--- config.mk ---
export PLATFORM = asap7
export DESIGN_NAME = serial_frame_tx
export DESIGN_NICKNAME = d
export VERILOG_FILES = /design/src/rtl/seq_tx_pkg.sv /design/src/rtl/piso_shift.sv /design/src/rtl/serial_frame_tx.sv
export SDC_FILE = /design/constraint.sdc
export NUM_CORES = 1
export LEC_CHECK = 0
export BUFFER_PORTS_ARGS = -buffer_cell BUFx4_ASAP7_75t_R
export CORE_MARGIN = 1
export CORE_UTILIZATION = 60
export CORNER = BC
export CTS_BUF_LIST = BUFx8_ASAP7_75t_R
export CTS_CLUSTER_DIAMETER = 40
export CTS_CLUSTER_SIZE = 8
export DETAILED_ROUTE_END_ITERATION = 16
export GPL_TIMING_DRIVEN = 0
export PLACE_DENSITY = 0.84
export REMOVE_ABC_BUFFERS = 1
export SLEW_MARGIN = 30
export SYNTH_ARGS = -nofsm -noshare
export SYNTH_HDL_FRONTEND = slang
export SYNTH_SLANG_ARGS = --single-unit
--- constraint.sdc ---
# times in ps, capacitances in fF
create_clock -name clk -period 380 [get_ports clk]
set_input_delay 76 -clock clk [delete_from_list [all_inputs] [get_ports clk]]
set_output_delay 76 -clock clk [all_outputs]
set_load 0.5 [all_outputs]
--- src/rtl/seq_tx_pkg.sv ---
// Shared definitions for the serial sequence transmitters: one-hot FSM states,
// the default sync pattern and a small elaboration helper.
package seq_tx_pkg;

  typedef enum logic [3:0] {
    ST_IDLE = 4'b0001,
    ST_SYNC = 4'b0010,
    ST_DATA = 4'b0100,
    ST_GAP  = 4'b1000
  } state_e;

  localparam logic [2:0] DEFAULT_SYNC = 3'b110;

  function automatic int unsigned max3(input int unsigned a,
                                       input int unsigned b,
                                       input int unsigned c);
    int unsigned m;
    m = a;
    if (b > m) m = b;
    if (c > m) m = c;
    return m;
  endfunction

endpackage

--- src/rtl/piso_shift.sv ---
// Parallel-in/serial-out shift register; msb is the bit currently at the head.
module piso_shift #(
  parameter int unsigned W = 8
) (
  input  logic         clk,
  input  logic         rst_n,
  input  logic         load,
  input  logic         shift,
  input  logic [W-1:0] din,
  output logic         msb
);

  logic [W-1:0] sr_q;
  logic [W-1:0] sr_d;

  always_comb begin
    sr_d = sr_q;
    if (load) begin
      sr_d = din;
    end else if (shift) begin
      sr_d = sr_q << 1;
    end
  end

  always_ff @(posedge clk or negedge rst_n) begin
    if (!rst_n) begin
      sr_q <= '0;
    end else begin
      sr_q <= sr_d;
    end
  end

  assign msb = sr_q[W-1];

endmodule

--- src/rtl/serial_frame_tx.sv ---
// Serial frame transmitter: sync pattern, payload MSB first, then idle gap zeros,
// one bit per clock, with a valid/ready load port.
module serial_frame_tx
  import seq_tx_pkg::*;
#(
  parameter int unsigned         DATA_W   = 8,
  parameter int unsigned         SYNC_LEN = 3,
  parameter logic [SYNC_LEN-1:0] SYNC     = SYNC_LEN'(DEFAULT_SYNC),
  parameter int unsigned         GAP      = 2
) (
  input  logic              clk,
  input  logic              rst_n,
  input  logic              load_valid,
  input  logic [DATA_W-1:0] load_data,
  output logic              load_ready,
  output logic              out,
  output logic              out_valid,
  output logic              busy,
  output logic              frame_done
);

  localparam int unsigned CNT_W = $clog2(max3(SYNC_LEN, DATA_W, GAP)) + 1;

  if (SYNC_LEN == 0 || DATA_W == 0 || GAP == 0) begin : g_param_check
    $error("serial_frame_tx: SYNC_LEN, DATA_W and GAP must all be >= 1");
  end

  state_e              state_q, state_d;
  logic [CNT_W-1:0]    cnt_q, cnt_d;
  logic                out_q, out_d;
  logic                out_valid_q, out_valid_d;
  logic                busy_q, busy_d;
  logic                frame_done_q, frame_done_d;
  logic                load_ready_q, load_ready_d;
  logic                sr_load, sr_shift, sr_msb;
  logic [SYNC_LEN-1:0] sync_sh;

  piso_shift #(.W(DATA_W)) u_piso (
    .clk  (clk),
    .rst_n(rst_n),
    .load (sr_load),
    .shift(sr_shift),
    .din  (load_data),
    .msb  (sr_msb)
  );

  always_comb begin
    state_d = state_q;
    cnt_d   = cnt_q;
    sr_load = 1'b0;
    case (state_q)
      ST_IDLE: begin
        if (load_valid && load_ready_q) begin
          state_d = ST_SYNC;
          cnt_d   = CNT_W'(SYNC_LEN - 1);
          sr_load = 1'b1;
        end
      end
      ST_SYNC: begin
        if (cnt_q == '0) begin
          state_d = ST_DATA;
          cnt_d   = CNT_W'(DATA_W - 1);
        end else begin
          cnt_d = cnt_q - CNT_W'(1);
        end
      end
      ST_DATA: begin
        if (cnt_q == '0) begin
          state_d = ST_GAP;
          cnt_d   = CNT_W'(GAP - 1);
        end else begin
          cnt_d = cnt_q - CNT_W'(1);
        end
      end
      ST_GAP: begin
        if (cnt_q == '0) begin
          state_d = ST_IDLE;
        end else begin
          cnt_d = cnt_q - CNT_W'(1);
        end
      end
      default: begin
        state_d = ST_IDLE;
        cnt_d   = '0;
      end
    endcase
  end

  // Outputs are registered from the next state so each bit lands on `out`
  // in the same cycle the FSM occupies its slot (first sync bit right after accept).
  always_comb begin
    sync_sh      = SYNC >> cnt_d;
    sr_shift     = (state_d == ST_DATA);
    out_d        = 1'b0;
    if (state_d == ST_SYNC) begin
      out_d = sync_sh[0];
    end else if (state_d == ST_DATA) begin
      out_d = sr_msb;
    end
    out_valid_d  = (state_d == ST_SYNC) || (state_d == ST_DATA);
    busy_d       = (state_d != ST_IDLE);
    frame_done_d = (state_d == ST_GAP) && (cnt_d == '0);
    load_ready_d = (state_d == ST_IDLE);
  end

  always_ff @(posedge clk or negedge rst_n) begin
    if (!rst_n) begin
      state_q      <= ST_IDLE;
      cnt_q        <= '0;
      out_q        <= 1'b0;
      out_valid_q  <= 1'b0;
      busy_q       <= 1'b0;
      frame_done_q <= 1'b0;
      load_ready_q <= 1'b1;
    end else begin
      state_q      <= state_d;
      cnt_q        <= cnt_d;
      out_q        <= out_d;
      out_valid_q  <= out_valid_d;
      busy_q       <= busy_d;
      frame_done_q <= frame_done_d;
      load_ready_q <= load_ready_d;
    end
  end

  assign out        = out_q;
  assign out_valid  = out_valid_q;
  assign busy       = busy_q;
  assign frame_done = frame_done_q;
  assign load_ready = load_ready_q;

endmodule

* Yosys cells after proc, flatten, opt, wreduce, memory -nomap -nowiden
Index checks and enable logic that the tools add are counted.
** Storage, ports and cells
- Flip-flop bits (word level) :: 21
- Input bits :: 11
- Output and inout port bits :: 5
** Cells by class
- Shifts and indexed selects :: 1
- Reductions and logical operators :: 6
- Mux-type cells :: 16
- Equal/unequal tests :: 9
- Add/sub/neg operators :: 1
** Operator list (count)
- 2-to-1 mux 4 bit :: 8
- case mux 4 bit (4 select lines) :: 2
- 2-to-1 mux 8 bit :: 2
- == test 4 x 1 -> 1 bit, second input constant :: 2
- == test 4 x 2 -> 1 bit, second input constant :: 2
- == test 4 x 3 -> 1 bit, second input constant :: 2
- == test 4 bit, second input constant :: 2
- zero test 4 bit :: 2
- 2-to-1 mux 1 bit :: 4
- inequality test 4 x 1 -> 1 bit, second input constant :: 1
- right shift 3 x 4 -> 1 bit, first input constant :: 1
- subtractor 4 x 1 -> 4 bit, second input constant :: 1
- logical AND 1 bit :: 2
- nonzero test 2 bit :: 1
- logical OR 1 bit :: 1

* Depth between registers and ports, before layout
Gate-level depths: netlist of run 1.
- Depth after elaboration :: 6
- Gate-level depth with buffers :: 8

* Cells and area by module
Synthesis of run 1 repeated with hierarchy kept, for this count alone.
** Second synthesis, totals
- Cells, all modules :: 122
- Area total of the unflattened synthesis :: 17.161 µm²
** By module, submodules not included
- serial_frame_tx :: area each 10.935 µm², cells an instance 80, times used 1
- piso_shift :: area each 6.226 µm², cells an instance 42, times used 1

* Worst setup path before layout of run 1
OpenSTA, ideal clock, no wires.
- Kind :: register to register
- From :: reg cnt_q[3]
- To :: reg u_piso.sr_q[2]
- Stages on the path, launching flop included :: 9
- Arrival time :: 183.1 ps
- Data required time :: 365.1 ps
- Setup slack :: 182.0 ps
- Path buffers :: 2
- Cells stage by stage :: DFFASRHQNx1 BUFx6f AND4x2 NOR3x1 OA211x2 OR2x2 BUFx3 NOR2x1 AO221x1
** Between the ends
- Cells in the longest elaborated chain, start to end :: 5
- Elaborated cells on any way between the ends :: 7
- Those cells by class :: eq/ne: 1; mux: 4; reduce/logical: 2
** Ends and longest elaborated chain
- start, declared :: line serial_frame_tx.sv:29 : logic [CNT_W-1:0] cnt_q, cnt_d;
- start signal, assigned :: line serial_frame_tx.sv:117 : cnt_q <= cnt_d;
- zero test 4 bit * :: line serial_frame_tx.sv:60, serial_frame_tx.sv:68, serial_frame_tx.sv:76
- 2-to-1 mux 4 bit, on equally long branches :: line serial_frame_tx.sv:76, serial_frame_tx.sv:60, serial_frame_tx.sv:68
- case mux 4 bit (4 select lines) * :: line serial_frame_tx.sv:51 : case (state_q)
- == test 4 x 3 -> 1 bit * :: line serial_frame_tx.sv:93 : sr_shift = (state_d == ST_DATA);
- nonzero test 2 bit (no source line) *
- end signal, assigned :: line piso_shift.sv:29 : sr_q <= sr_d;
- end, declared :: line piso_shift.sv:13 : logic [W-1:0] sr_q;
Mark *: on every way between the ends. The rest lies on a longest branch, timed or not.
A chain may end at the register's enable or synchronous reset.

* Worst setup path in the final report of run 1
- From :: reg cnt_q[3]
- To :: reg u_piso.sr_q[4]
The elaborated chain is that of the path after synthesis.

==> results of run 1 <==
how the worst min path moves through the flow:
stage	start	endpoint	slack (ps)
2_1_floorplan	u_piso.sr_q[1]$_DFFE_PN0P_	u_piso.sr_q[1]$_DFFE_PN0P_	48
3_3_place_gp	u_piso.sr_q[1]$_DFFE_PN0P_	u_piso.sr_q[1]$_DFFE_PN0P_	49
3_5_place_dp	u_piso.sr_q[1]$_DFFE_PN0P_	u_piso.sr_q[1]$_DFFE_PN0P_	50
4_1_cts	rst_n	cnt_q[3]$_DFF_PN0_	47
5_1_grt	rst_n	cnt_q[3]$_DFF_PN0_	46
6_report	rst_n	cnt_q[3]$_DFF_PN0_	46
area by class of cell:
class / count / area [sq um] / area share
clock inverters: 1 / 0.07290 / 0.003768
tie cells: 20 / 0.8748 / 0.04521
repair buffers: 15 / 1.531 / 0.07913
flip-flops and latches: 20 / 7.582 / 0.3919
inverters: 21 / 0.9331 / 0.04823
well taps: 36 / 1.050 / 0.05426
multi-input cells: 61 / 6.780 / 0.3504
clock buffers: 3 / 0.5249 / 0.02713
critical path: stages (launching register included):
cell and delay (ps):
DFFASRHQNx1 59, AND4x2 38, NOR3x1 16, OA211x2 37, OR2x2 33, NOR2x1 10
AO221x1 16
cells in the mapped netlist, types with 2 or more instances:
master,count
AND3x1,6
DFFASRHQNx1,20
AND2x2,2
NOR2x1,9
NAND2x1,3
OR3x1,3
BUFx2,3
OA21x2,2
AND4x1,2
AOI21x1,5
AO221x1,6
INVx1,20
OA211x2,2
OR2x2,2
AO21x1,6
OAI21x1,2
XNOR2x2,2
BUFx3,3
state kept, by name, indices dropped and copies added, names as in the netlist:
| signal | count |
|---|---|
| out_valid | 1 |
| state_q | 4 |
| cnt_q | 4 |
| busy | 1 |
| u_piso.sr_q | 8 |
| frame_done | 1 |
| out | 1 |
stage by stage:
stage | util | hold WS [ps] | cell area, sq um
6_report | 0.7760 | 45.70 | 19.35
5_1_grt | 0.7760 | 46.34 | 19.35
4_1_cts | 0.7760 | 46.68 | 19.35
3_5_place_dp | 0.7520 | 49.56 | 18.75
3_3_place_gp | 0.7520 | 48.86 | 18.75
2_1_floorplan | - | 47.60 | 16.17
logic make-up (layout without fill, tap and decap cells):
kind of cell,Yosys count,in the layout,share of synthesized area
AOI/OAI and AO/OA,27,27,0.2067
xor gates and xnor gates,4,4,0.04170
buffers and inverters,29,40,0.1043
DFF,20,20,0.4714
other,1,20,0.002720
and+or+nand+nor,30,30,0.1732
where the power goes:
| part | switching, mW | internal [mW] | leakage (nW) |
|---|---|---|---|
| combinational | 0.105 | 0.103 | 5.99 |
| clock | 0.0272 | 0.0372 | 0.506 |
| sequential | 0.0325 | 0.116 | 2.22 |
layer usage:
layer | up-vias | share of wire | global-route usage
M3 | 67 | 0.56 | 0.1673
M4 | 11 | 0.092 | 0.02623
M2 | 575 | 0.30 | 0.1404
M5 | 0 | 0.037 | 0.02094
M6 | 0 | 0 | 0
M1 | 403 | - | -
M7 | - | 0 | 0
==> flow_summary.yaml, run 1 <==
cells_and_area:
  fill_cells: 129
  areaGrowthSynthToFinish_pct: 20.31
  diodes: 0
  nets: 153
  drive_gt1_frac: 0.2340
  mostFrequentLayoutCells: "INVx1, DFFASRHQNx1, TIEHIx1"
  final_cells: 177
worst_setup_path:
  r2r_cells: 6
  worstPathMaxFanout: 12
  end_kind: "flip-flop"
  critPathArrivalTime_ps: 248
  cp-endpoint: "u_piso.sr_q[4]$_DFFE_PN0P_"
  cp-startpoint: "cnt_q[3]$_DFF_PN0_"
  r2r-start: "cnt_q[3]$_DFF_PN0_"
  r2r_slack_ps: 153
  r2r-end: "u_piso.sr_q[4]$_DFFE_PN0P_"
  worstPathRequired_ps: 401
  critPathKind: "reg2reg"
  startpoint_type: "flip-flop"
routing:
  m2_length_um: 82
  via_count: 1056
  viasPerCell: 5.966
  drt_wl_total_um: 273
  ant_nets: 0
  routedWlPerCell_um: 1.542
  drt_pre_antenna_iters: 4
  wl_m3_um: 154
  wl_m4_um: 25
  drt_iter0_markers: 40
  drc_errors: 0
clock_tree:
  ctsLongestPathBuffers: 2
  hold_buffers: 0
  cts_root_buffer: "BUFx8"
  cts_sinks: 20
  clkLatencyLatePin_ps: 34
  htreeDepth: 1
  clk_pin_slew_ps: 12
  cts_tree: "done"
  post-cts-setup-buffer-count: 0
  cts_resized: 0
  cts_buffers: 3
synth:
  ys_seq_area_frac: 0.4714
  synth_seq_cells: 20
  yosysUniqueCellTypes: 31
  synth_top_cells_by_area: "DFFASRHQNx1, AO221x1, INVx1"
  synth_flop_cell: "DFFASRHQNx1"
  ys_warn_count: 1
  synth_area_sq_um: 16.08
  netlist_instances: 111
  async_flop_share: 1.000
  synth_top_area_cell: "DFFASRHQNx1"
  syn_area_per_cell_sq_um: 0.1449
  synth_top_area_frac: 0.4714
floorplan:
  coreArea_sq_um: 24.93
  fp.dieH_um: 7.177
  initial_core_util: 0.6450
  fp-row-count: 18
  ios: 16
  die_x_um: 7.177
  die-area_sq_um: 51.51
placement:
  place_hpwl_um: 201
  dp.cells: 173
  place.gp.congestion: 0.4837
  dp_slack_ps: 158.5
  port_buffers: 15
sta:
  hold_violations: 0
  rsz0062_at_grt: "no"
  final_max_slew_viol_count: 0
  setup_tns_ps: 0
  finClkSkew_ps: 1.403
  period_needed_ps: 227.1
  worst_pin_slew_ps: 75.32
  max_freq_mhz: 4404
  maxSlewHeadroom: 0.7646
  setup_slack_ps: 152.9
  setup_viol: 0
  fin_crit_sh: 0.5976
grt:
  grt_pass1_wl_um: 475
  grt_max_degree: 21
  grt.overflow.total: 0
  grt_pass1_vias: 1074
  groute.usage.overall: 0.07313
power:
  ir_drop_uv: 9921
  p_leak_nw: 8.716
  power.density_mw_per_mm2: 21770
  p_total_uw: 421.2
outcome:
  status: "finished clean"
hold_path:
  hold_class: "in2async"
job:
  max_cap_violations: 0
Power figures use the tool's default switching activity.
==> inputs of run 2 (changes only) <==
CORE_UTILIZATION = 59   (was 60)
PLACE_DENSITY = 0.82   (was 0.84)
clock period = 240 ps   (was 380 ps; I/O delays follow)
==> flow_summary.yaml, run 2 (synthesis gave the netlist of run 1 again) <==
worst_setup_path:
  worstPathRequired_ps: 261
  end_kind: "flip-flop"
  slowest_stage: "DFFASRHQNx1"
  worstPathMaxFanout: 12
  r2r_slack_ps: 17
  startpoint_type: "flip-flop"
  critPathArrivalTime_ps: 243
  crit_chain: "AND4x2, NOR3x1, OA211x2, OR2x2, NOR2x1, AO221x1"
  critPathKind: "reg2reg"
  slowest_delay_ps: 59
sta:
  setup_tns_ps: 0
  fin_crit_sh: 0.9287
  setup_viol: 0
  max_freq_mhz: 4487
  maxSlewHeadroom: 0.7688
  worst_pin_slew_ps: 73.98
  finClkSkew_ps: 1.419
  final_max_slew_viol_count: 0
  rsz0062_at_grt: "no"
  period_needed_ps: 222.9
  hold_violations: 0
  setup_slack_ps: 17.12
power:
  ir_drop_uv: 13280
  p_leak_nw: 8.716
  power.density_mw_per_mm2: 34060
job:
  max_cap_violations: 0
hold_path:
  hold_class: "in2async"
floorplan:
  coreArea_sq_um: 26.59
  fp.dieH_um: 7.220
  die-area_sq_um: 52.13
  ios: 16
  fp-row-count: 19
  initial_core_util: 0.6047
  die_x_um: 7.220
outcome:
  status: "finished clean"
cells_and_area:
  fin_area_sq_um: 19.41
  largest_reg_flops: 8
  nets: 153
  postLayoutCoreUtil: 0.7297
  areaGrowthSynthToFinish_pct: 20.67
  top_regs: "u_piso.sr_q: 8 flops, cnt_q: 4 flops, state_q: 4 flops"
  fill_cells: 152
  regMostFlops: "u_piso.sr_q"
  diodes: 0
  mostFrequentLayoutCells: "INVx1, DFFASRHQNx1, TIEHIx1"
  drive_gt1_frac: 0.2340
clock_tree:
  post-cts-setup-buffer-count: 0
  clkLatencyLatePin_ps: 34
  hold_buffers: 0
  ctsLongestPathBuffers: 2
  clk_pin_slew_ps: 12
  htreeDepth: 1
  cts_buffers: 3
  cts_root_buffer: "BUFx8"
  cts_tree: "done"
  cts_resized: 0
  cts_sinks: 20
routing:
  ant_nets: 0
  drc_errors: 0
  drt_pre_antenna_iters: 3
  via_count: 1071
  drt_wl_total_um: 249
  drt_iter0_markers: 42
  viasPerCell: 5.983
  routedWlPerCell_um: 1.391
placement:
  port_buffers: 15
  placed_cell_area_sq_um: 18.81
  place_hpwl_um: 190
  place.gp.congestion: 0.4909
  dp_slack_ps: 20.92
grt:
  grt_pass1_wl_um: 431
  grt_pass1_vias: 1056
  groute.usage.overall: 0.06461
  grt.overflow.total: 0
  grt_max_degree: 21
==> run 2: cell counts in the layout (fill, tap and decap cells not counted) <==
Identical to the previous run, type by type.
==> run 2: metal layers <==
layer / routed length (um) / global-route usage
M5: 5 / 0.01676
M3: 131 / 0.1366
M7: 0 / 0
M2: 86 / 0.1368
M4: 24 / 0.02541
M6: 0 / 0
==> run 2: through the flow <==
stage               total power [mW]  hold WS [ps]  cells
global placement              0.5531         48.87    175
detailed placement            0.5602         49.38    175
CTS                           0.6620         18.67    179
global route                  0.6827         18.89    179
finish                        0.6610         17.06    179
floorplan                     0.5052         22.21    122
==> run 2: critical path, delay by kind of cell, from the launching register on <==
| kind | cells | cell delay [ps] |
|---|---|---|
| DFF | 1 | 59 |
| and+or+nand+nor | 4 | 94 |
| AOI/OAI and AO/OA | 2 | 54 |
==> run 2: layout make-up <==
class	count	area [sq um]	area share
multi-input cells	61	6.780	0.3494
inverters	21	0.9331	0.04808
tie cells	20	0.8748	0.04508
clock inverters	1	0.07290	0.003757
well taps	38	1.108	0.05710
repair buffers	15	1.531	0.07889
flip-flops and latches	20	7.582	0.3907
clock buffers	3	0.5249	0.02705
==> run 2: power by group <==
part / switching, mW / total (mW) / internal [mW]
logic: 0.161 / 0.324 / 0.164
registers: 0.0510 / 0.235 / 0.184
clock network: 0.0430 / 0.102 / 0.0589
total: 0.255 / 0.661 / 0.406
==> run 2: worst paths after layout <==
| check | start | to | cells past startpoint |
|---|---|---|---|
| setup / recovery | cnt_q[3]$_DFF_PN0_ | u_piso.sr_q[5]$_DFFE_PN0P_ | 6 |
| hold / removal | rst_n | cnt_q[3]$_DFF_PN0_ | 1 |
| setup reg to reg | cnt_q[3]$_DFF_PN0_ | u_piso.sr_q[5]$_DFFE_PN0P_ | 6 |
| hold reg to reg | u_piso.sr_q[1]$_DFFE_PN0P_ | u_piso.sr_q[1]$_DFFE_PN0P_ | 2 |
| max in group asynchronous | rst_n | state_q[0]$_DFF_PN1_ | 1 |
| min in group clk | load_data[0] | u_piso.sr_q[0]$_DFFE_PN0P_ | 2 |
==> inputs of run 3 (changes only) <==
BUFFER_PORTS_ARGS = unset   (was -buffer_cell BUFx4_ASAP7_75t_R)
CORE_UTILIZATION = 58   (was 59)
DONT_BUFFER_PORTS = 1   (was unset)
PLACE_DENSITY = 0.79   (was 0.82)
clock period = 189 ps   (was 240 ps; I/O delays follow)
==> flow_summary.yaml, run 3 (synthesis gave the netlist of run 1 again) <==
worst_setup_path:
  critPathTopFamily: "compound AO/OA/AOI/OAI gates"
  slowest_stage: "DFFASRHQNx1"
  critPathKind: "reg2reg"
  end_kind: "flip-flop"
  critPathArrivalTime_ps: 212
  slowest_delay_ps: 49
  crit_chain: "BUFx6f, XNOR2x2, AO211x2, AO21x1, AOI21x1, AOI211x1, AND3x1"
  path_buf_inv: 1
  startpoint_type: "flip-flop"
  worstPathRequired_ps: 210
  worstPathMaxFanout: 5
routing:
  drt_wl_total_um: 267
  drc_errors: 0
  wl_m4_um: 28
  drt_pre_antenna_iters: 4
  wl_m3_um: 143
  ant_nets: 0
  viasPerCell: 5.966
  routedWlPerCell_um: 1.492
  top_layer_used: "M5"
  m2_length_um: 82
  via_count: 1068
  drt_iter0_markers: 48
cells_and_area:
  largest_reg_flops: 8
  drive_gt1_frac: 0.2340
  top_regs: "u_piso.sr_q: 8 flops, cnt_q: 4 flops, state_q: 4 flops"
  nets: 153
  areaGrowthSynthToFinish_pct: 20.85
  fill_cells: 138
  mostFrequentLayoutCells: "INVx1, DFFASRHQNx1, TIEHIx1"
  diodes: 0
  regMostFlops: "u_piso.sr_q"
  final_cells: 179
sta:
  fin_crit_sh: 1.010
  maxSlewHeadroom: 0.7993
  rsz0062_at_grt: "yes"
  final_max_slew_viol_count: 0
  max_freq_mhz: 5240
  worst_pin_slew_ps: 64.24
  setup_tns_ps: -3.618
  setup_slack_ps: -1.853
  finClkSkew_ps: 1.458
  period_needed_ps: 190.9
  setup_viol: 2
  hold_violations: 0
power:
  ir_drop_uv: 21170
  power.density_mw_per_mm2: 45620
  p_leak_nw: 9.612
  p_total_uw: 886.7
floorplan:
  die-area_sq_um: 52.78
  ios: 16
  initial_core_util: 0.5985
  die_x_um: 7.265
  fp.dieH_um: 7.265
  coreArea_sq_um: 26.87
  fp-row-count: 19
outcome:
  status: "finished, violations left"
  violations: "setup timing"
placement:
  port_buffers: 0
  dp.cells: 160
  dp_slack_ps: -32.05
  place_hpwl_um: 185
  place.gp.congestion: 0.4943
grt:
  grt_max_degree: 21
  grt_pass1_wl_um: 444
  grt.overflow.total: 0
  groute.usage.overall: 0.06573
  grt_pass1_vias: 1056
clock_tree:
  ctsLongestPathBuffers: 2
  cts_root_buffer: "BUFx8"
  cts_sinks: 20
  cts_tree: "done"
  clk_pin_slew_ps: 12
  cts_buffers: 3
  htreeDepth: 1
  clkLatencyLatePin_ps: 34
hold_path:
  hold_class: "in2reg"
job:
  max_cap_violations: 0
==> run 3: metal layers <==
metal	track usage	vias up
M1	-	404
M2	0.1313	571
M3	0.1473	79
M4	0.02193	14
M5	0.01910	0
M6	0	0
M7	0	-
==> run 3: layout make-up <==
type	count	area, sq um	share of cell area
Clock buffer	3	0.5249	0.02701
Tap cell	38	1.108	0.05701
Sequential cell	20	7.582	0.3901
Multi-Input combinational cell	61	6.867	0.3533
Tie cell	20	0.8748	0.04501
Timing Repair Buffer	15	1.473	0.07577
Clock inverter	1	0.07290	0.003751
Inverter	21	0.9331	0.04801
==> run 3: path summary, 6_finish.rpt <==
path                                            start                          to  slack [ps]  cells after the start
min                                      load_data[0]  u_piso.sr_q[0]$_DFFE_PN0P_           4                      1
min reg2reg                u_piso.sr_q[1]$_DFFE_PN0P_  u_piso.sr_q[1]$_DFFE_PN0P_          51                      2
max in group asynchronous                       rst_n        state_q[0]$_DFF_PN1_         145                      1
min in group asynchronous                       rst_n          cnt_q[3]$_DFF_PN0_          12                      1
max reg2reg                      state_q[1]$_DFF_PN0_        frame_done$_DFF_PN0_          -2                      7
max                              state_q[1]$_DFF_PN0_        frame_done$_DFF_PN0_          -2                      7
==> run 3: repair_timing <==
item | CTS | global route
hold buffers | 1 | 0
setup endpoints to repair | 10 | 8
gates resized for setup | 1 | 0
endpoints found under the hold margin | 20 | 0
setup buffers | 10 | 4
pin swaps | 1 | 4
==> run 3: stage by stage <==
step / utilization / hold WS, ps / area (sq um)
after floorplan: - / 12.01 / 16.17
after global placement: 0.6430 / 20.49 / 17.28
after detailed placement: 0.6430 / 20.86 / 17.28
after CTS: 0.7081 / 4.526 / 19.03
after global routing: 0.7233 / 3.773 / 19.44
final: 0.7233 / 4.105 / 19.44
==> run 3: power breakdown <==
| part | switching [mW] | leakage (nW) | internal, mW |
|---|---|---|---|
| sequential | 0.0414 | 2.22 | 0.233 |
| clock | 0.0536 | 0.506 | 0.0747 |
| combinational | 0.240 | 6.89 | 0.244 |
| total | 0.335 | 9.61 | 0.552 |
==> run 3: worst reg2reg max path, stage delays in order (launching register included) <==
cell,delay (ps)
DFFASRHQNx1,49
BUFx6f,20
XNOR2x2,22
AO211x2,26
AO21x1,16
AOI21x1,10
AOI211x1,16
AND3x1,20
